File: config.mk
export PLATFORM = asap7
export DESIGN_NAME = alarm_unit
export DESIGN_NICKNAME = d
export VERILOG_FILES = /design/src/rtl/alarm_unit.sv
export SDC_FILE = /design/constraint.sdc
export NUM_CORES = 1
export LEC_CHECK = 0
export BUFFER_PORTS_ARGS = -buffer_cell BUFx3_ASAP7_75t_R
export CORE_MARGIN = 1
export CORE_UTILIZATION = 50
export CORNER = TC
export CTS_BUF_LIST = BUFx16f_ASAP7_75t_R
export CTS_CLUSTER_DIAMETER = 8
export DETAILED_ROUTE_END_ITERATION = 10
export GPL_ROUTABILITY_DRIVEN = 0
export PLACE_DENSITY = 0.84
export SYNTH_ARGS = -nofsm -noshare
export SYNTH_HDL_FRONTEND = slang
export SYNTH_SLANG_ARGS = --single-unit
File: constraint.sdc
# times in ps, capacitances in fF
create_clock -name clk -period 280 [get_ports clk]
set_input_delay 42 -clock clk [delete_from_list [all_inputs] [get_ports clk]]
set_output_delay 42 -clock clk [all_outputs]
set_load 1 [all_outputs]
File: src/rtl/alarm_unit.sv
// Alarm unit: stores an alarm time, matches it against the main clock and rings/snoozes.
// Optional snooze support is compiled in with `define ALARM_SNOOZE_EN.
module alarm_unit (
  input  logic       clk,
  input  logic       rst,
  input  logic       tick_1hz,
  input  logic [4:0] cur_hours,
  input  logic [5:0] cur_minutes,
  input  logic [5:0] cur_seconds,
  input  logic       alarm_en,
  input  logic       alarm_set,
  input  logic       key_next,
  input  logic       key_inc,
  input  logic       key_dec,
  input  logic       key_stop,
  input  logic       key_snooze,
  output logic [4:0] alarm_hours,
  output logic [5:0] alarm_minutes,
  output logic       edit_field,
  output logic       ringing,
  output logic       snoozing,
  output logic       play_sound
);
  typedef enum logic [1:0] {IDLE, ARMED, RINGING, SNOOZE} state_e;

  state_e     state_q, state_d;
  logic [5:0] ring_q, ring_d;
  logic [4:0] hours_q, hours_d;
  logic [5:0] mins_q, mins_d;
  logic       field_q, field_d;
  logic       play_q, play_d;
  logic       match;
  logic       inc_only, dec_only;

`ifdef ALARM_SNOOZE_EN
  logic [8:0] snz_q, snz_d;
`else
  logic       unused_snooze;
  assign unused_snooze = key_snooze;
`endif

  assign match = tick_1hz && !alarm_set && (cur_hours == hours_q) &&
                 (cur_minutes == mins_q) && (cur_seconds == 6'd0);

  always_comb begin
    state_d = state_q;
    ring_d  = ring_q;
`ifdef ALARM_SNOOZE_EN
    snz_d   = snz_q;
`endif
    if (!alarm_en) begin
      state_d = IDLE;
    end else if (alarm_set) begin
      // Editing pulls an active alarm back to armed; otherwise the state holds.
      if (state_q == RINGING || state_q == SNOOZE) state_d = ARMED;
    end else begin
      case (state_q)
        IDLE: state_d = ARMED;
        ARMED: begin
          if (match) begin
            state_d = RINGING;
            ring_d  = 6'd0;
          end
        end
        RINGING: begin
          if (key_stop) begin
            state_d = ARMED;
`ifdef ALARM_SNOOZE_EN
          end else if (key_snooze) begin
            state_d = SNOOZE;
            snz_d   = 9'd0;
`endif
          end else if (tick_1hz) begin
            if (ring_q == 6'd59) state_d = ARMED;
            else                 ring_d  = ring_q + 6'd1;
          end
        end
        SNOOZE: begin
`ifdef ALARM_SNOOZE_EN
          if (key_stop) begin
            state_d = ARMED;
          end else if (tick_1hz) begin
            if (snz_q == 9'd299) begin
              state_d = RINGING;
              ring_d  = 6'd0;
            end else begin
              snz_d = snz_q + 9'd1;
            end
          end
`else
          state_d = ARMED;
`endif
        end
        default: state_d = IDLE;
      endcase
    end
    play_d = (state_d == RINGING) && !ring_d[0];
  end

  // Field adjustment uses the field selected before any key_next this cycle.
  assign inc_only = key_inc && !key_dec;
  assign dec_only = key_dec && !key_inc;

  always_comb begin
    hours_d = hours_q;
    mins_d  = mins_q;
    field_d = field_q;
    if (alarm_set) begin
      if (!field_q) begin
        if (inc_only)      hours_d = (hours_q == 5'd23) ? 5'd0  : hours_q + 5'd1;
        else if (dec_only) hours_d = (hours_q == 5'd0)  ? 5'd23 : hours_q - 5'd1;
      end else begin
        if (inc_only)      mins_d = (mins_q == 6'd59) ? 6'd0  : mins_q + 6'd1;
        else if (dec_only) mins_d = (mins_q == 6'd0)  ? 6'd59 : mins_q - 6'd1;
      end
      if (key_next) field_d = !field_q;
    end
  end

  always_ff @(posedge clk or posedge rst) begin
    if (rst) begin
      state_q <= IDLE;
      ring_q  <= 6'd0;
      hours_q <= 5'd7;
      mins_q  <= 6'd0;
      field_q <= 1'b0;
      play_q  <= 1'b0;
    end else begin
      state_q <= state_d;
      ring_q  <= ring_d;
      hours_q <= hours_d;
      mins_q  <= mins_d;
      field_q <= field_d;
      play_q  <= play_d;
    end
  end

`ifdef ALARM_SNOOZE_EN
  always_ff @(posedge clk or posedge rst) begin
    if (rst) snz_q <= 9'd0;
    else     snz_q <= snz_d;
  end
  assign snoozing = (state_q == SNOOZE);
`else
  assign snoozing = 1'b0;
`endif

  assign ringing       = (state_q == RINGING);
  assign play_sound    = play_q;
  assign alarm_hours   = hours_q;
  assign alarm_minutes = mins_q;
  assign edit_field    = field_q;
endmodule

-- After elaboration in Yosys (flattened, before gate mapping)
Cells that the tools add are included.
- $add $sub $neg: 5
- multipliers: 0
- divide/modulo/power cells: 0
- order comparisons: 0
- equal/unequal tests: 13
- shift-type cells: 0
- mux-type cells: 23
- bitwise gates (word level): 2
- reductions and logical operators: 24
- operators by type and width (operator ; number):
    $mux 6 ; 8
    $mux 5 ; 4
    $mux 2 ; 7
    $add 6x1->6 const B ; 2
    $eq 6x6->1 const B ; 2
    $logic_not 6->1 ; 2
    $pmux 6 s2 ; 1
    $ne 2x2->1 const B ; 4
    $logic_and 1x1->1 ; 7
    $reduce_and 7->1 ; 1
    $eq 2x2->1 const B ; 3
    $eq 6x6->1 ; 1
    $pmux 2 s3 ; 1
    $reduce_and 3->1 ; 2
    $sub 6x1->6 const B ; 1
    $add 5x1->5 const B ; 1
    $eq 5x5->1 ; 1
    $eq 5x5->1 const B ; 1
    $logic_not 1->1 ; 5
    $logic_not 5->1 ; 1
    $sub 5x1->5 const B ; 1
    $reduce_bool 2->1 ; 2
    $eq 2x1->1 const B ; 1
    $logic_not 2->1 ; 1
    5 further kinds ; 7
- register bits: 21
- latch bits: 0
- bits in writable memories: 0
- bits in read-only memories: 0
- bits of input ports: 27
- output and inout port bits: 15
- logic and storage cells: 74
- memories: 0

-- Longest topological paths before layout
Gate-level depths: netlist of run 1.
- depth after elaboration: 11
- mapped depth: 6
- gate-level depth less buffers: 5

-- Least setup slack after synthesis of run 1
OpenSTA, ideal clock, no wires.
- kind: register to register
- start: register hours_q[3] (netlist: alarm_hours[3])
- end: register ring_q[3]
- setup time: 8.6 ps
- arrival time: 262.9 ps
- data required time: 271.4 ps
- path slack: 8.4 ps
- stages on the path, launching flop included: 6
- path buffers: 0
- period minus slack after synthesis: 271.6 ps
- cell sequence: DFFASRHQNx1 > XNOR2x2 > OR4x1 > OR4x1 > OA21x2 > AO221x2
- cells in the longest elaborated chain, start to end: 6
- ends and longest elaborated chain (what ; line ; RTL):
    from (decl) ; 28 ; logic [4:0] hours_q, hours_d;
    from (signal assigned) ; 131 ; hours_q <= hours_d;
    $eq 5x5->1 ; 42 ; assign match = tick_1hz && !alarm_set && (cur_hours == hours_q) &&
    $logic_and 1x1->1 (2 in series) ; 42 ;
    $logic_and 1x1->1 ; 43 ; (cur_minutes == mins_q) && (cur_seconds == 6'd0);
    $ne 2x2->1 (no line) ; -- ;
    $reduce_and 7->1 (no line) ; -- ;
    to (signal assigned) ; 130 ; ring_q <= ring_d;
    to (decl) ; 27 ; logic [5:0] ring_q, ring_d;
Every way passes these cells.
A chain may end at the register's enable or synchronous reset.

-- Worst setup path in the final report of run 1
- start: register hours_q[1] (netlist: alarm_hours[1])
- end: register ring_q[4]
The elaborated chain is that of the path after synthesis.

==> out/qor_table.md, run 1 <==
| Quantity | This run | Unit |
| --- | --- | --- |
| Wire length of the first global-routing pass | 850 | um |
| Number of vias per cell after detailed routing | 6.35 | - |
| Post-synthesis compound-gate area fraction | 20.5 | % |
| Number of slew-limit violations in the final report | 0 | - |
| Worst reg2reg setup slack | 13 | ps |
| Total setup violations reported at the end of the flow | 0 | - |
| Asr flop ratio synth | 100 | % |
| Type of the worst setup path | reg2reg | - |
| Power Total | 0.501 | mW |
| Reported net switching power | 0.171 | mW |
| Seq cells post-synth | 21 | - |
| Commonest register cell after synthesis | DFFASRHQNx1_ASAP7_75t_R | - |
| Sequential fraction of design power | 25.7 | % |
| Count of mapped cells out of synthesis | 199 | - |
| Clock root cell | BUFx16f_ASAP7_75t_R | - |
| Post-route antenna net violation count | 0 | - |
| Die Span Y | 9.10 | um |
| Combinational family with the most area after synthesis | simple AND/OR/NAND/NOR gates | - |
| Yosys top cell area share | 31.6 | % |
| Gr ovfl total | 0 | - |
| Run status | finished, final reports clean | - |
| GR M3 Demand/Resource | 18.1 | % |
| Worst min-delay path class | in2async | - |
| Clock buffers created by TritonCTS | 3 | - |
| Shortest clock period the worst path allows after layout | 267 | ps |
| Register area share after synthesis | 31.6 | % |
| Critical Path RT | 311 | ps |
| Placed wire-length estimate | 407 | um |
| Relative slew margins | 62.3 | % |
| Post-cts sizing count | 0 | - |
| Routed WL | 501 | um |
| Peak clock frequency supported by timing | 3750 | MHz |
| P_leak | 26.1 | nW |
| H-Tree Level Count | 1 | - |
| Final Hold Vio Count | 0 | - |
| Deepest clock path buffer count | 2 | - |
| Wirelength per Cell | 1.57 | um |
| M2 GRT Util | 16.5 | % |
| Largest cells by area after synthesis | DFFASRHQNx1_ASAP7_75t_R (32%), XNOR2x2_ASAP7_75t_R (9.5%), INVx1_ASAP7_75t_R (5.2%), AND2x2_ASAP7_75t_R (4.9%), AND3x1_ASAP7_75t_R (4.9%) | - |
| Post-CTS setup-driven buffer insertion count | 0 | - |
| Combinational share of power | 52.5 | % |
| Synth area leader | DFFASRHQNx1_ASAP7_75t_R | - |
| Distinct cells, synth | 32 | - |
| Peak-usage layer in the global routing report | M3 | - |
| CP Data Arrival Time | 298 | ps |
| Routed vias | 2,031 | - |
| Worst vdd ir | 5080 | uV |
| Total iterations of the first detailed-routing run | 2 | - |
| Cell area after technology mapping | 25.2 | um^2 |
| Number of DRC markers after the initial detailed-route iteration | 48 | - |
| Clock latency on the worst-skew pair | 36 | ps |
| Launching point of the worst reg2reg path | alarm_hours[1] | - |
| Fill cell total of the finished layout | 264 | - |
| Ant diodes | 0 | - |
| Transition time at the pin with the least slew margin | 121 | ps |
| Combined global-route utilization of all metal layers | 8.18 | % |
| Post-route insts no fill | 320 | - |
| Warning count from the yosys run | 1 | - |
| Vias in the first global route | 2,033 | - |
| Die area | 82.8 | um^2 |
| Adder-cell area share of the yosys netlist | 0 | % |
| Crit path launch type | flip-flop | - |
| Clock transition time at the flip-flop clock pins of the worst setup and hold paths | 11 | ps |
| Crit share post-route | 95.2 | % |
| M4 track demand over resource in global routing | 2.57 | % |
| Summed negative setup slack over all endpoints | 0 | ps |
| Final std cell area, no fill | 32.5 | um^2 |
| RSZ-0062 raised after global routing | no | - |
| Internal power summed over all cells | 0.330 | mW |
| CTS sink count | 21 | - |
| Total of buffers placed on input and output ports | 39 | - |
| TritonCTS clock tree | done | - |
| Clock skew after layout | 1.27 | ps |
| Maximum number of pins on one net before global-route repair | 17 | - |
| Die span in x | 9.10 | um |
| Part of the total power dissipated in the clock network | 21.9 | % |
| Simple-gate portion of the synthesized area | 28.3 | % |
| Critical path launch point | alarm_hours[1] | - |
| Reported max-cap violation count | 0 | - |
| Fraction of final layout cells sized beyond drive strength 1 | 41.8 | % |
| Number of cells in the design after placement | 316 | - |
| Area added between synthesis and finish | 29.0 | % |
| Core region area | 49.7 | um^2 |
| Fraction of synthesized cell area in xor and xnor cells | 10.9 | % |
| Initial cell density of the core | 50.8 | % |
| Number of top-level pins | 42 | - |
| Nature of the critical path endpoint | flip-flop | - |
| Cts hold-fix bufs | 0 | - |
| Worst-path fanout max | 4 | - |
| Syn Area/Cell | 0.127 | um^2 |
| Sw Ratio | 34.2 | % |
| Row count | 26 | - |
| Final Net Count | 296 | - |
| Dpl cell area | 31.5 | um^2 |
| Areal power density over the cells | 15,400 | nW/um^2 |
| DRC violations left | 0 | - |
area by class of cell:
cell class | count | area (um^2) | area share [%]
Multi-Input combinational cell | 137 | 15.0 | 46.2
Tap cell | 52 | 1.52 | 4.66
Sequential cell | 21 | 7.96 | 24.5
Timing Repair Buffer | 54 | 4.72 | 14.5
Tie cell | 22 | 0.962 | 2.96
Inverter | 30 | 1.31 | 4.04
Clock inverter | 1 | 0.0437 | 0.135
Clock buffer | 3 | 0.962 | 2.96
flip-flops by register name, indices dropped and copies added, names as in the netlist:
| name | count |
|---|---|
| alarm_hours | 5 |
| alarm_minutes | 6 |
| edit_field | 1 |
| play_sound | 1 |
| ring_q | 6 |
| state_q | 2 |
cells in the final DEF, fill, tap and decap left out, types with 9 or more instances in the layout:
master	n
BUFx3_ASAP7_75t_R	54
INVx1_ASAP7_75t_R	31
DFFASRHQNx1_ASAP7_75t_R	21
TIEHIx1_ASAP7_75t_R	21
XNOR2x2_ASAP7_75t_R	15
AND2x2_ASAP7_75t_R	14
AND3x1_ASAP7_75t_R	14
NOR2x1_ASAP7_75t_R	12
OA21x2_ASAP7_75t_R	10
OR3x1_ASAP7_75t_R	9
AO21x1_ASAP7_75t_R	9
final timing paths:
check / to / cells after the start
min in group clk: state_q[0] / 2
hold reg to reg: alarm_hours[3] / 2
setup reg to reg: ring_q[4] / 5
hold / removal: ring_q[4] / 2
max in group asynchronous: alarm_hours[4] / 3
setup / recovery: ring_q[4] / 5
Yosys cell counts, types with 2 or more instances:
cell type,n
AND2x2_ASAP7_75t_R,14
AND3x1_ASAP7_75t_R,14
AND4x1_ASAP7_75t_R,8
AO21x1_ASAP7_75t_R,9
AO221x2_ASAP7_75t_R,3
AOI211x1_ASAP7_75t_R,4
AOI21x1_ASAP7_75t_R,5
BUFx2_ASAP7_75t_R,6
BUFx6f_ASAP7_75t_R,2
DFFASRHQNx1_ASAP7_75t_R,21
INVx1_ASAP7_75t_R,30
NAND2x1_ASAP7_75t_R,5
NOR2x1_ASAP7_75t_R,12
OA211x2_ASAP7_75t_R,6
OA21x2_ASAP7_75t_R,10
OAI22x1_ASAP7_75t_R,2
OR2x2_ASAP7_75t_R,4
OR3x1_ASAP7_75t_R,9
OR4x1_ASAP7_75t_R,6
OR5x1_ASAP7_75t_R,3
XNOR2x2_ASAP7_75t_R,15
routing by layer:
layer  part of all wire, %  up-vias  wire (um)
M4                      10       26         52
M5                     4.8        0         24
M6                       0        0          0
M1                       -      801          -
M7                       0        -          0
M2                      33     1084        165
M3                      52      120        259
per-stage QoR:
step | util (%) | setup slack [ps] | hold WS, ps
floorplan | - | 8.42 | 63.1
global placement | 63.4 | 14.8 | 71.7
detailed placement | 63.4 | 15.2 | 71.1
CTS | 65.5 | 14.9 | 31.9
global route | 65.5 | 7.71 | 35.4
finish | 65.5 | 13.4 | 31.0
power groups by stage:
stage	logic (mW)	clock network (mW)	registers (mW)
global placement	0.260	0	0.129
detailed placement	0.262	0	0.129
finish	0.263	0.109	0.129
global route	0.276	0.112	0.130
CTS	0.263	0.110	0.128
floorplan	0.190	0	0.130
worst max-delay path, cell delays in order (launching register included):
cell and delay, ps:
DFFASRHQNx1_ASAP7_75t_R 63, XNOR2x2_ASAP7_75t_R 40, OR4x1_ASAP7_75t_R 39, OR4x1_ASAP7_75t_R 50, OA21x2_ASAP7_75t_R 33, AO221x2_ASAP7_75t_R 37
logic make-up (layout without fill, tap and decap cells):
| kind of cell | count (synthesis) | after routing |
|---|---|---|
| buf+inv | 39 | 88 |
| other cells | 2 | 22 |
| compound gates | 43 | 43 |
| simple gates | 77 | 77 |
| xor+xnor | 17 | 17 |
| flops | 21 | 21 |
No activity file was read; power rests on OpenSTA's default activity.
==> run 2, diff against run 1 <==
--- a/config.mk
+++ b/config.mk
@@ -6,6 +6,7 @@
 export NUM_CORES = 1
 export LEC_CHECK = 0
 export BUFFER_PORTS_ARGS = -buffer_cell BUFx3_ASAP7_75t_R
+export CORE_ASPECT_RATIO = 1.25
 export CORE_MARGIN = 1
 export CORE_UTILIZATION = 50
 export CORNER = TC
==> out/qor_table.md, run 2 (synthesis results as in run 1) <==
| Quantity | This run | Unit | vs previous |
| --- | --- | --- | --- |
| Clock root cell | BUFx16f_ASAP7_75t_R | - |  |
| Shortest clock period the worst path allows after layout | 267 | ps | +0.854 ps |
| Ant diodes | 0 | - | unchanged |
| Total setup violations reported at the end of the flow | 0 | - | unchanged |
| Gr ovfl total | 0 | - | unchanged |
| Final Net Count | 296 | - | unchanged |
| Areal power density over the cells | 15,400 | nW/um^2 | -0.20% |
| Number of vias per cell after detailed routing | 6.30 | - | -0.73% |
| Type of the worst setup path | reg2reg | - |  |
| Fill cell total of the finished layout | 250 | - | -5.3% |
| Reported max-cap violation count | 0 | - | unchanged |
| Maximum single-stage delay on the critical path | 63 | ps | about the same |
| Clock transition time at the flip-flop clock pins of the worst setup and hold paths | 10 | ps | about the same |
| Maximum number of pins on one net before global-route repair | 17 | - | unchanged |
| Min Hold Slack | 28.9 | ps | -2.16 ps |
| Sw Ratio | 33.8 | % | -0.30 points |
| Most repeated library cell on the critical path | OR4x1_ASAP7_75t_R | - |  |
| Die span in x | 8.35 | um | -8.2% |
| Nature of the critical path endpoint | flip-flop | - |  |
| Deepest clock path buffer count | 2 | - | unchanged |
| Row count | 29 | - | +12% |
| TritonCTS clock tree | done | - |  |
| H-Tree Level Count | 1 | - | unchanged |
| DRC violations left | 0 | - | unchanged |
| Area added between synthesis and finish | 29.7 | % |  |
| Combined global-route utilization of all metal layers | 7.87 | % | -0.31 points |
| Power Total | 0.502 | mW | +0.34% |
| Routed WL | 511 | um | +2.0% |
| Fraction of final layout cells sized beyond drive strength 1 | 41.8 | % | unchanged |
| Clock latency on the worst-skew pair | 36 | ps | about the same |
| Peak clock frequency supported by timing | 3740 | MHz | -0.32% |
| Number of DRC markers after the initial detailed-route iteration | 31 | - | -35% |
| Placed wire-length estimate | 420 | um | +3.0% |
| Number of top-level pins | 42 | - | unchanged |
| P_leak | 26.0 | nW | -0.42% |
| Critical Path Slowest Stage Cell | DFFASRHQNx1_ASAP7_75t_R | - |  |
| Wire length of the first global-routing pass | 842 | um | -0.94% |
| Crit path launch type | flip-flop | - |  |
| Part of the total power dissipated in the clock network | 21.5 | % | -0.4 points |
| Vias in the first global route | 2,020 | - | -0.64% |
| CP Data Arrival Time | 298 | ps | about the same |
| Post-cts sizing count | 0 | - | unchanged |
| Most common cell after layout, fill and taps aside | BUFx3_ASAP7_75t_R | - |  |
| Final Hold Vio Count | 0 | - | unchanged |
| Clock skew after layout | 1.44 | ps | +0.174 ps |
| Relative slew margins | 65.5 | % | +3.2 points |
| Total of buffers placed on input and output ports | 39 | - | unchanged |
| Wirelength per Cell | 1.57 | um | +0.12% |
| Worst-path fanout max | 4 | - | unchanged |
| Number of slew-limit violations in the final report | 0 | - | unchanged |
| Die area | 83.0 | um^2 | +0.21% |
| Critical Path RT | 311 | ps | about the same |
| Sequential fraction of design power | 25.8 | % | about the same |
| Die Span Y | 9.94 | um | +9.2% |
| Internal power summed over all cells | 0.332 | mW | +0.80% |
| Summed negative setup slack over all endpoints | 0 | ps | unchanged |
| Run status | finished, final reports clean | - |  |
| Number of cells in the design after placement | 322 | - | +1.9% |
| Cts hold-fix bufs | 0 | - | unchanged |
| Total iterations of the first detailed-routing run | 3 | - | +1 |
| Post-route antenna net violation count | 0 | - | unchanged |
| Reported net switching power | 0.170 | mW | -0.55% |
| Post-CTS setup-driven buffer insertion count | 0 | - | unchanged |
| Combinational share of power | 52.7 | % | +0.2 points |
| Core region area | 49.5 | um^2 | -0.38% |
| Routed vias | 2,054 | - | +1.1% |
| Worst vdd ir | 4960 | uV | -2.4% |
| Transition time at the pin with the least slew margin | 110 | ps | -10.3 ps |
| Crit share post-route | 95.5 | % | +0.30 points |
| CTS sink count | 21 | - | unchanged |
| Leading cell types in the layout, fill and taps excluded | BUFx3_ASAP7_75t_R (54), INVx1_ASAP7_75t_R (31), DFFASRHQNx1_ASAP7_75t_R (21), TIEHIx1_ASAP7_75t_R (21), XNOR2x2_ASAP7_75t_R (15) | - |  |
| Worst min-delay path class | in2async | - |  |
| Clock buffers created by TritonCTS | 3 | - | unchanged |
| RSZ-0062 raised after global routing | no | - |  |
| Post-route insts no fill | 326 | - | +1.9% |
| Cell breakdown of the critical path | XNOR2x2 -> OR4x1 -> OR4x1 -> OA21x2 -> AO221x2 | - |  |
| Initial cell density of the core | 51.0 | % | +0.19 points |
run 2: cell counts in the layout (fill, tap and decap cells not counted):
Identical to the previous run, type by type.
run 2: worst paths after layout:
path | from | end | slack, ps | cells after the start
min in group clk | alarm_en | state_q[0] | 43 | 2
worst max register to register | alarm_hours[1] | ring_q[3] | 13 | 5
worst max-delay path | alarm_hours[1] | ring_q[3] | 13 | 5
worst min-delay path | rst | ring_q[4] | 29 | 2
worst min register to register | ring_q[5] | ring_q[5] | 81 | 2
max in group asynchronous | rst | alarm_minutes[1] | 179 | 3
run 2: worst max-delay path, delay by kind of cell (launching register included):
family | cells | cell delay (ps)
xor+xnor | 1 | 40
simple gates | 2 | 88
compound gates | 2 | 69
flops | 1 | 63
run 2: metrics by stage:
step                cell area (um^2)  setup slack [ps]  util [%]
finish                          32.7              12.5      66.1
global route                    32.7              8.03      66.1
CTS                             32.7              12.7      66.1
detailed placement              31.7              12.1      64.0
global placement                31.7              14.0      64.0
floorplan                       26.1              8.42         -
run 2: power groups by stage:
stage | registers (mW) | clock network (mW) | logic [mW]
2_1_floorplan | 0.130 | 0 | 0.190
3_3_place_gp | 0.130 | 0 | 0.263
3_5_place_dp | 0.130 | 0 | 0.265
4_1_cts | 0.130 | 0.108 | 0.266
5_1_grt | 0.131 | 0.111 | 0.277
6_report | 0.130 | 0.108 | 0.265
run 2: layer usage:
metal  routed length, um  share of wire (%)  track usage [%]  vias to the layer above
M7                     0                  0                0                        -
M6                     0                  0                0                        0
M5                    21                4.1             2.48                        0
M4                    47                9.2             2.30                       23
M3                   271                 53             17.7                      122
M2                   170                 33             15.5                     1107
M1                     -                  -                -                      802
run 2: area by class of cell:
class | count | area [um^2] | area share, %
tie cells | 22 | 0.962 | 2.94
flip-flops and latches | 21 | 7.96 | 24.4
well taps | 58 | 1.69 | 5.17
clock buffers | 3 | 0.962 | 2.94
repair buffers | 54 | 4.72 | 14.5
clock inverters | 1 | 0.0437 | 0.134
multi-input cells | 137 | 15.0 | 46.0
inverters | 30 | 1.31 | 4.01
==> run 3, diff against run 2 <==
==> config.mk (replaced) <==
export PLATFORM = asap7
export DESIGN_NAME = alarm_unit
export DESIGN_NICKNAME = d
export VERILOG_FILES = /design/src/rtl/alarm_unit.sv
export SDC_FILE = /design/constraint.sdc
export NUM_CORES = 1
export LEC_CHECK = 0
export CORE_ASPECT_RATIO = 1.25
export CORE_MARGIN = 1
export CORE_UTILIZATION = 55
export CORNER = TC
export CTS_BUF_LIST = BUFx16f_ASAP7_75t_R
export CTS_CLUSTER_DIAMETER = 8
export DETAILED_ROUTE_END_ITERATION = 10
export DONT_BUFFER_PORTS = 1
export GPL_ROUTABILITY_DRIVEN = 0
export PLACE_DENSITY = 0.82
export SYNTH_ARGS = -nofsm -noshare
export SYNTH_HDL_FRONTEND = slang
export SYNTH_SLANG_ARGS = --single-unit
==> out/qor_table.md, run 3 (synthesis results as in run 1) <==
| Quantity | This run | Unit | vs previous |
| --- | --- | --- | --- |
| Most common cell after layout, fill and taps aside | INVx1_ASAP7_75t_R | - |  |
| Reported net switching power | 0.161 | mW | -5.3% |
| Post-route antenna net violation count | 0 | - | unchanged |
| Combined global-route utilization of all metal layers | 8.14 | % | +0.27 points |
| Final std cell area, no fill | 28.8 | um^2 | -12% |
| Final Hold Vio Count | 0 | - | unchanged |
| Crit path launch type | flip-flop | - |  |
| Row count | 27 | - | -6.9% |
| Clock transition time at the flip-flop clock pins of the worst setup and hold paths | 10 | ps | about the same |
| Sw Ratio | 35.3 | % | +1.4 points |
| P_leak | 21.1 | nW | -19% |
| Crit share post-route | 93.9 | % | -1.7 points |
| Post-CTS setup-driven buffer insertion count | 0 | - | unchanged |
| TritonCTS clock tree | done | - |  |
| Setup WS post-layout | 17.2 | ps | +4.66 ps |
| Vias in the first global route | 1,772 | - | -12% |
| Initial cell density of the core | 57.7 | % | +6.7 points |
| Part of the total power dissipated in the clock network | 24.0 | % | +2.5 points |
| Relative slew margins | 77.4 | % | +12 points |
| Gr ovfl total | 0 | - | unchanged |
| Die Span Y | 9.57 | um | -3.7% |
| Total iterations of the first detailed-routing run | 3 | - | unchanged |
| Shortest clock period the worst path allows after layout | 263 | ps | -4.66 ps |
| Number of DRC markers after the initial detailed-route iteration | 34 | - | +9.7% |
| Final Net Count | 253 | - | -15% |
| Routed WL | 492 | um | -3.7% |
| Deepest clock path buffer count | 2 | - | unchanged |
| Reg2Reg Depth | 5 | - | unchanged |
| Cts hold-fix bufs | 0 | - | unchanged |
| Routed vias | 1,867 | - | -9.1% |
| Power Total | 0.457 | mW | -9.1% |
| Number of slew-limit violations in the final report | 0 | - | unchanged |
| Placed wire-length estimate | 397 | um | -5.4% |
| Post-cts sizing count | 0 | - | unchanged |
| Dpl cell area | 27.8 | um^2 | -12% |
| Reported max-cap violation count | 0 | - | unchanged |
| Type of the worst setup path | reg2reg | - |  |
| Total M3 wirelength after detailed routing | 259 | um | -4.4% |
| Peak clock frequency supported by timing | 3800 | MHz | +1.8% |
| Post-place setup slack | 19.4 | ps | +7.25 ps |
| Internal power summed over all cells | 0.296 | mW | -11% |
| DRC violations left | 0 | - | unchanged |
| Worst vdd ir | 3350 | uV | -32% |
| Number of top-level pins | 42 | - | unchanged |
| Summed negative setup slack over all endpoints | 0 | ps | unchanged |
| Core region area | 43.7 | um^2 | -12% |
| Areal power density over the cells | 15,900 | nW/um^2 | +3.1% |
| H-Tree Level Count | 1 | - | unchanged |
| Number of cells in the design after placement | 275 | - | -15% |
| Clock latency on the worst-skew pair | 36 | ps | about the same |
| Wire length of the first global-routing pass | 783 | um | -7.0% |
| Leading cell types in the layout, fill and taps excluded | INVx1_ASAP7_75t_R (31), DFFASRHQNx1_ASAP7_75t_R (21), TIEHIx1_ASAP7_75t_R (21) | - |  |
| Transition time at the pin with the least slew margin | 72.2 | ps | -38.1 ps |
| Fraction of final layout cells sized beyond drive strength 1 | 30.7 | % | -11 points |
| Min Hold Slack | 17.3 | ps | -11.6 ps |
| Worst-path fanout max | 6 | - | +2 |
| Total of buffers placed on input and output ports | 0 | - | -100% |
| Maximum number of pins on one net before global-route repair | 22 | - | +5 |
| Sequential fraction of design power | 28.7 | % | +2.9 points |
| Ant diodes | 0 | - | unchanged |
| Share of the core filled with cells | 65.9 | % | -0.14 points |
| Die span in x | 8.06 | um | -3.5% |
| Clock skew after layout | 1.57 | ps | +0.127 ps |
| Area added between synthesis and finish | 14.3 | % |  |
| Die area | 77.1 | um^2 | -7.1% |
| Number of vias per cell after detailed routing | 6.69 | - | +6.2% |
| RSZ-0062 raised after global routing | no | - |  |
| CP Data Arrival Time | 293 | ps | -5 ps |
| Fill cell total of the finished layout | 235 | - | -6.0% |
| Clock root cell | BUFx16f_ASAP7_75t_R | - |  |
| Total setup violations reported at the end of the flow | 0 | - | unchanged |
| CTS sink count | 21 | - | unchanged |
| Nature of the critical path endpoint | flip-flop | - |  |
| Length of routed wiring on M2 | 144 | um | -15% |
| Critical Path RT | 310 | ps | about the same |
| Worst min-delay path class | in2async | - |  |
| Combinational share of power | 47.3 | % | -5.4 points |
| Clock buffers created by TritonCTS | 3 | - | unchanged |
| Post-route insts no fill | 279 | - | -14% |
| Run status | finished, final reports clean | - |  |
| M4 routed wirelength | 56 | um | +19% |
| Wirelength per Cell | 1.76 | um | +13% |
==> run 3: changes by cell type in the layout (fill, tap and decap cells not counted) <==
| cell | before | now |
|---|---|---|
| BUFx3_ASAP7_75t_R | 54 | 11 |
==> run 3: final timing paths <==
| kind | from | endpoint | slack [ps] |
|---|---|---|---|
| setup / recovery | ring_q[0] | ring_q[3] | 17 |
| hold / removal | rst | ring_q[3] | 17 |
| setup reg to reg | ring_q[0] | ring_q[3] | 17 |
| hold reg to reg | alarm_hours[3] | alarm_hours[3] | 79 |
| max in group asynchronous | rst | alarm_hours[0] | 223 |
| min in group clk | alarm_set | state_q[0] | 22 |
==> run 3: cell type report <==
| class | count | area [um^2] | share of cell area [%] |
|---|---|---|---|
| multi-input cells | 137 | 15.0 | 52.2 |
| flip-flops and latches | 21 | 7.96 | 27.6 |
| well taps | 54 | 1.57 | 5.47 |
| inverters | 30 | 1.31 | 4.55 |
| clock buffers | 3 | 0.962 | 3.34 |
| repair buffers | 11 | 0.962 | 3.34 |
| tie cells | 22 | 0.962 | 3.34 |
| clock inverters | 1 | 0.0437 | 0.152 |
==> run 3: critical path, stage by stage (launching register included) <==
cell,delay [ps]
DFFASRHQNx1_ASAP7_75t_R,78
OR2x2_ASAP7_75t_R,36
OR5x1_ASAP7_75t_R,54
AND3x1_ASAP7_75t_R,31
AND4x1_ASAP7_75t_R,23
AO221x2_ASAP7_75t_R,34
==> run 3: power by group through the flow <==
stage | clock [mW] | combinational, mW | sequential, mW
5_1_grt | 0.113 | 0.226 | 0.133
4_1_cts | 0.110 | 0.216 | 0.131
3_5_place_dp | 0 | 0.215 | 0.132
3_3_place_gp | 0 | 0.213 | 0.132
6_report | 0.110 | 0.216 | 0.131
2_1_floorplan | 0 | 0.190 | 0.130
==> run 3: routing by layer <==
| metal | vias to the layer above | GRT usage, % | share of wire [%] |
|---|---|---|---|
| M5 | 0 | 4.08 | 6.3 |
| M2 | 1012 | 14.1 | 29 |
| M4 | 28 | 3.99 | 11 |
| M6 | 0 | 0 | 0 |
| M1 | 716 | - | - |
| M3 | 111 | 17.6 | 53 |
| M7 | - | 0 | 0 |
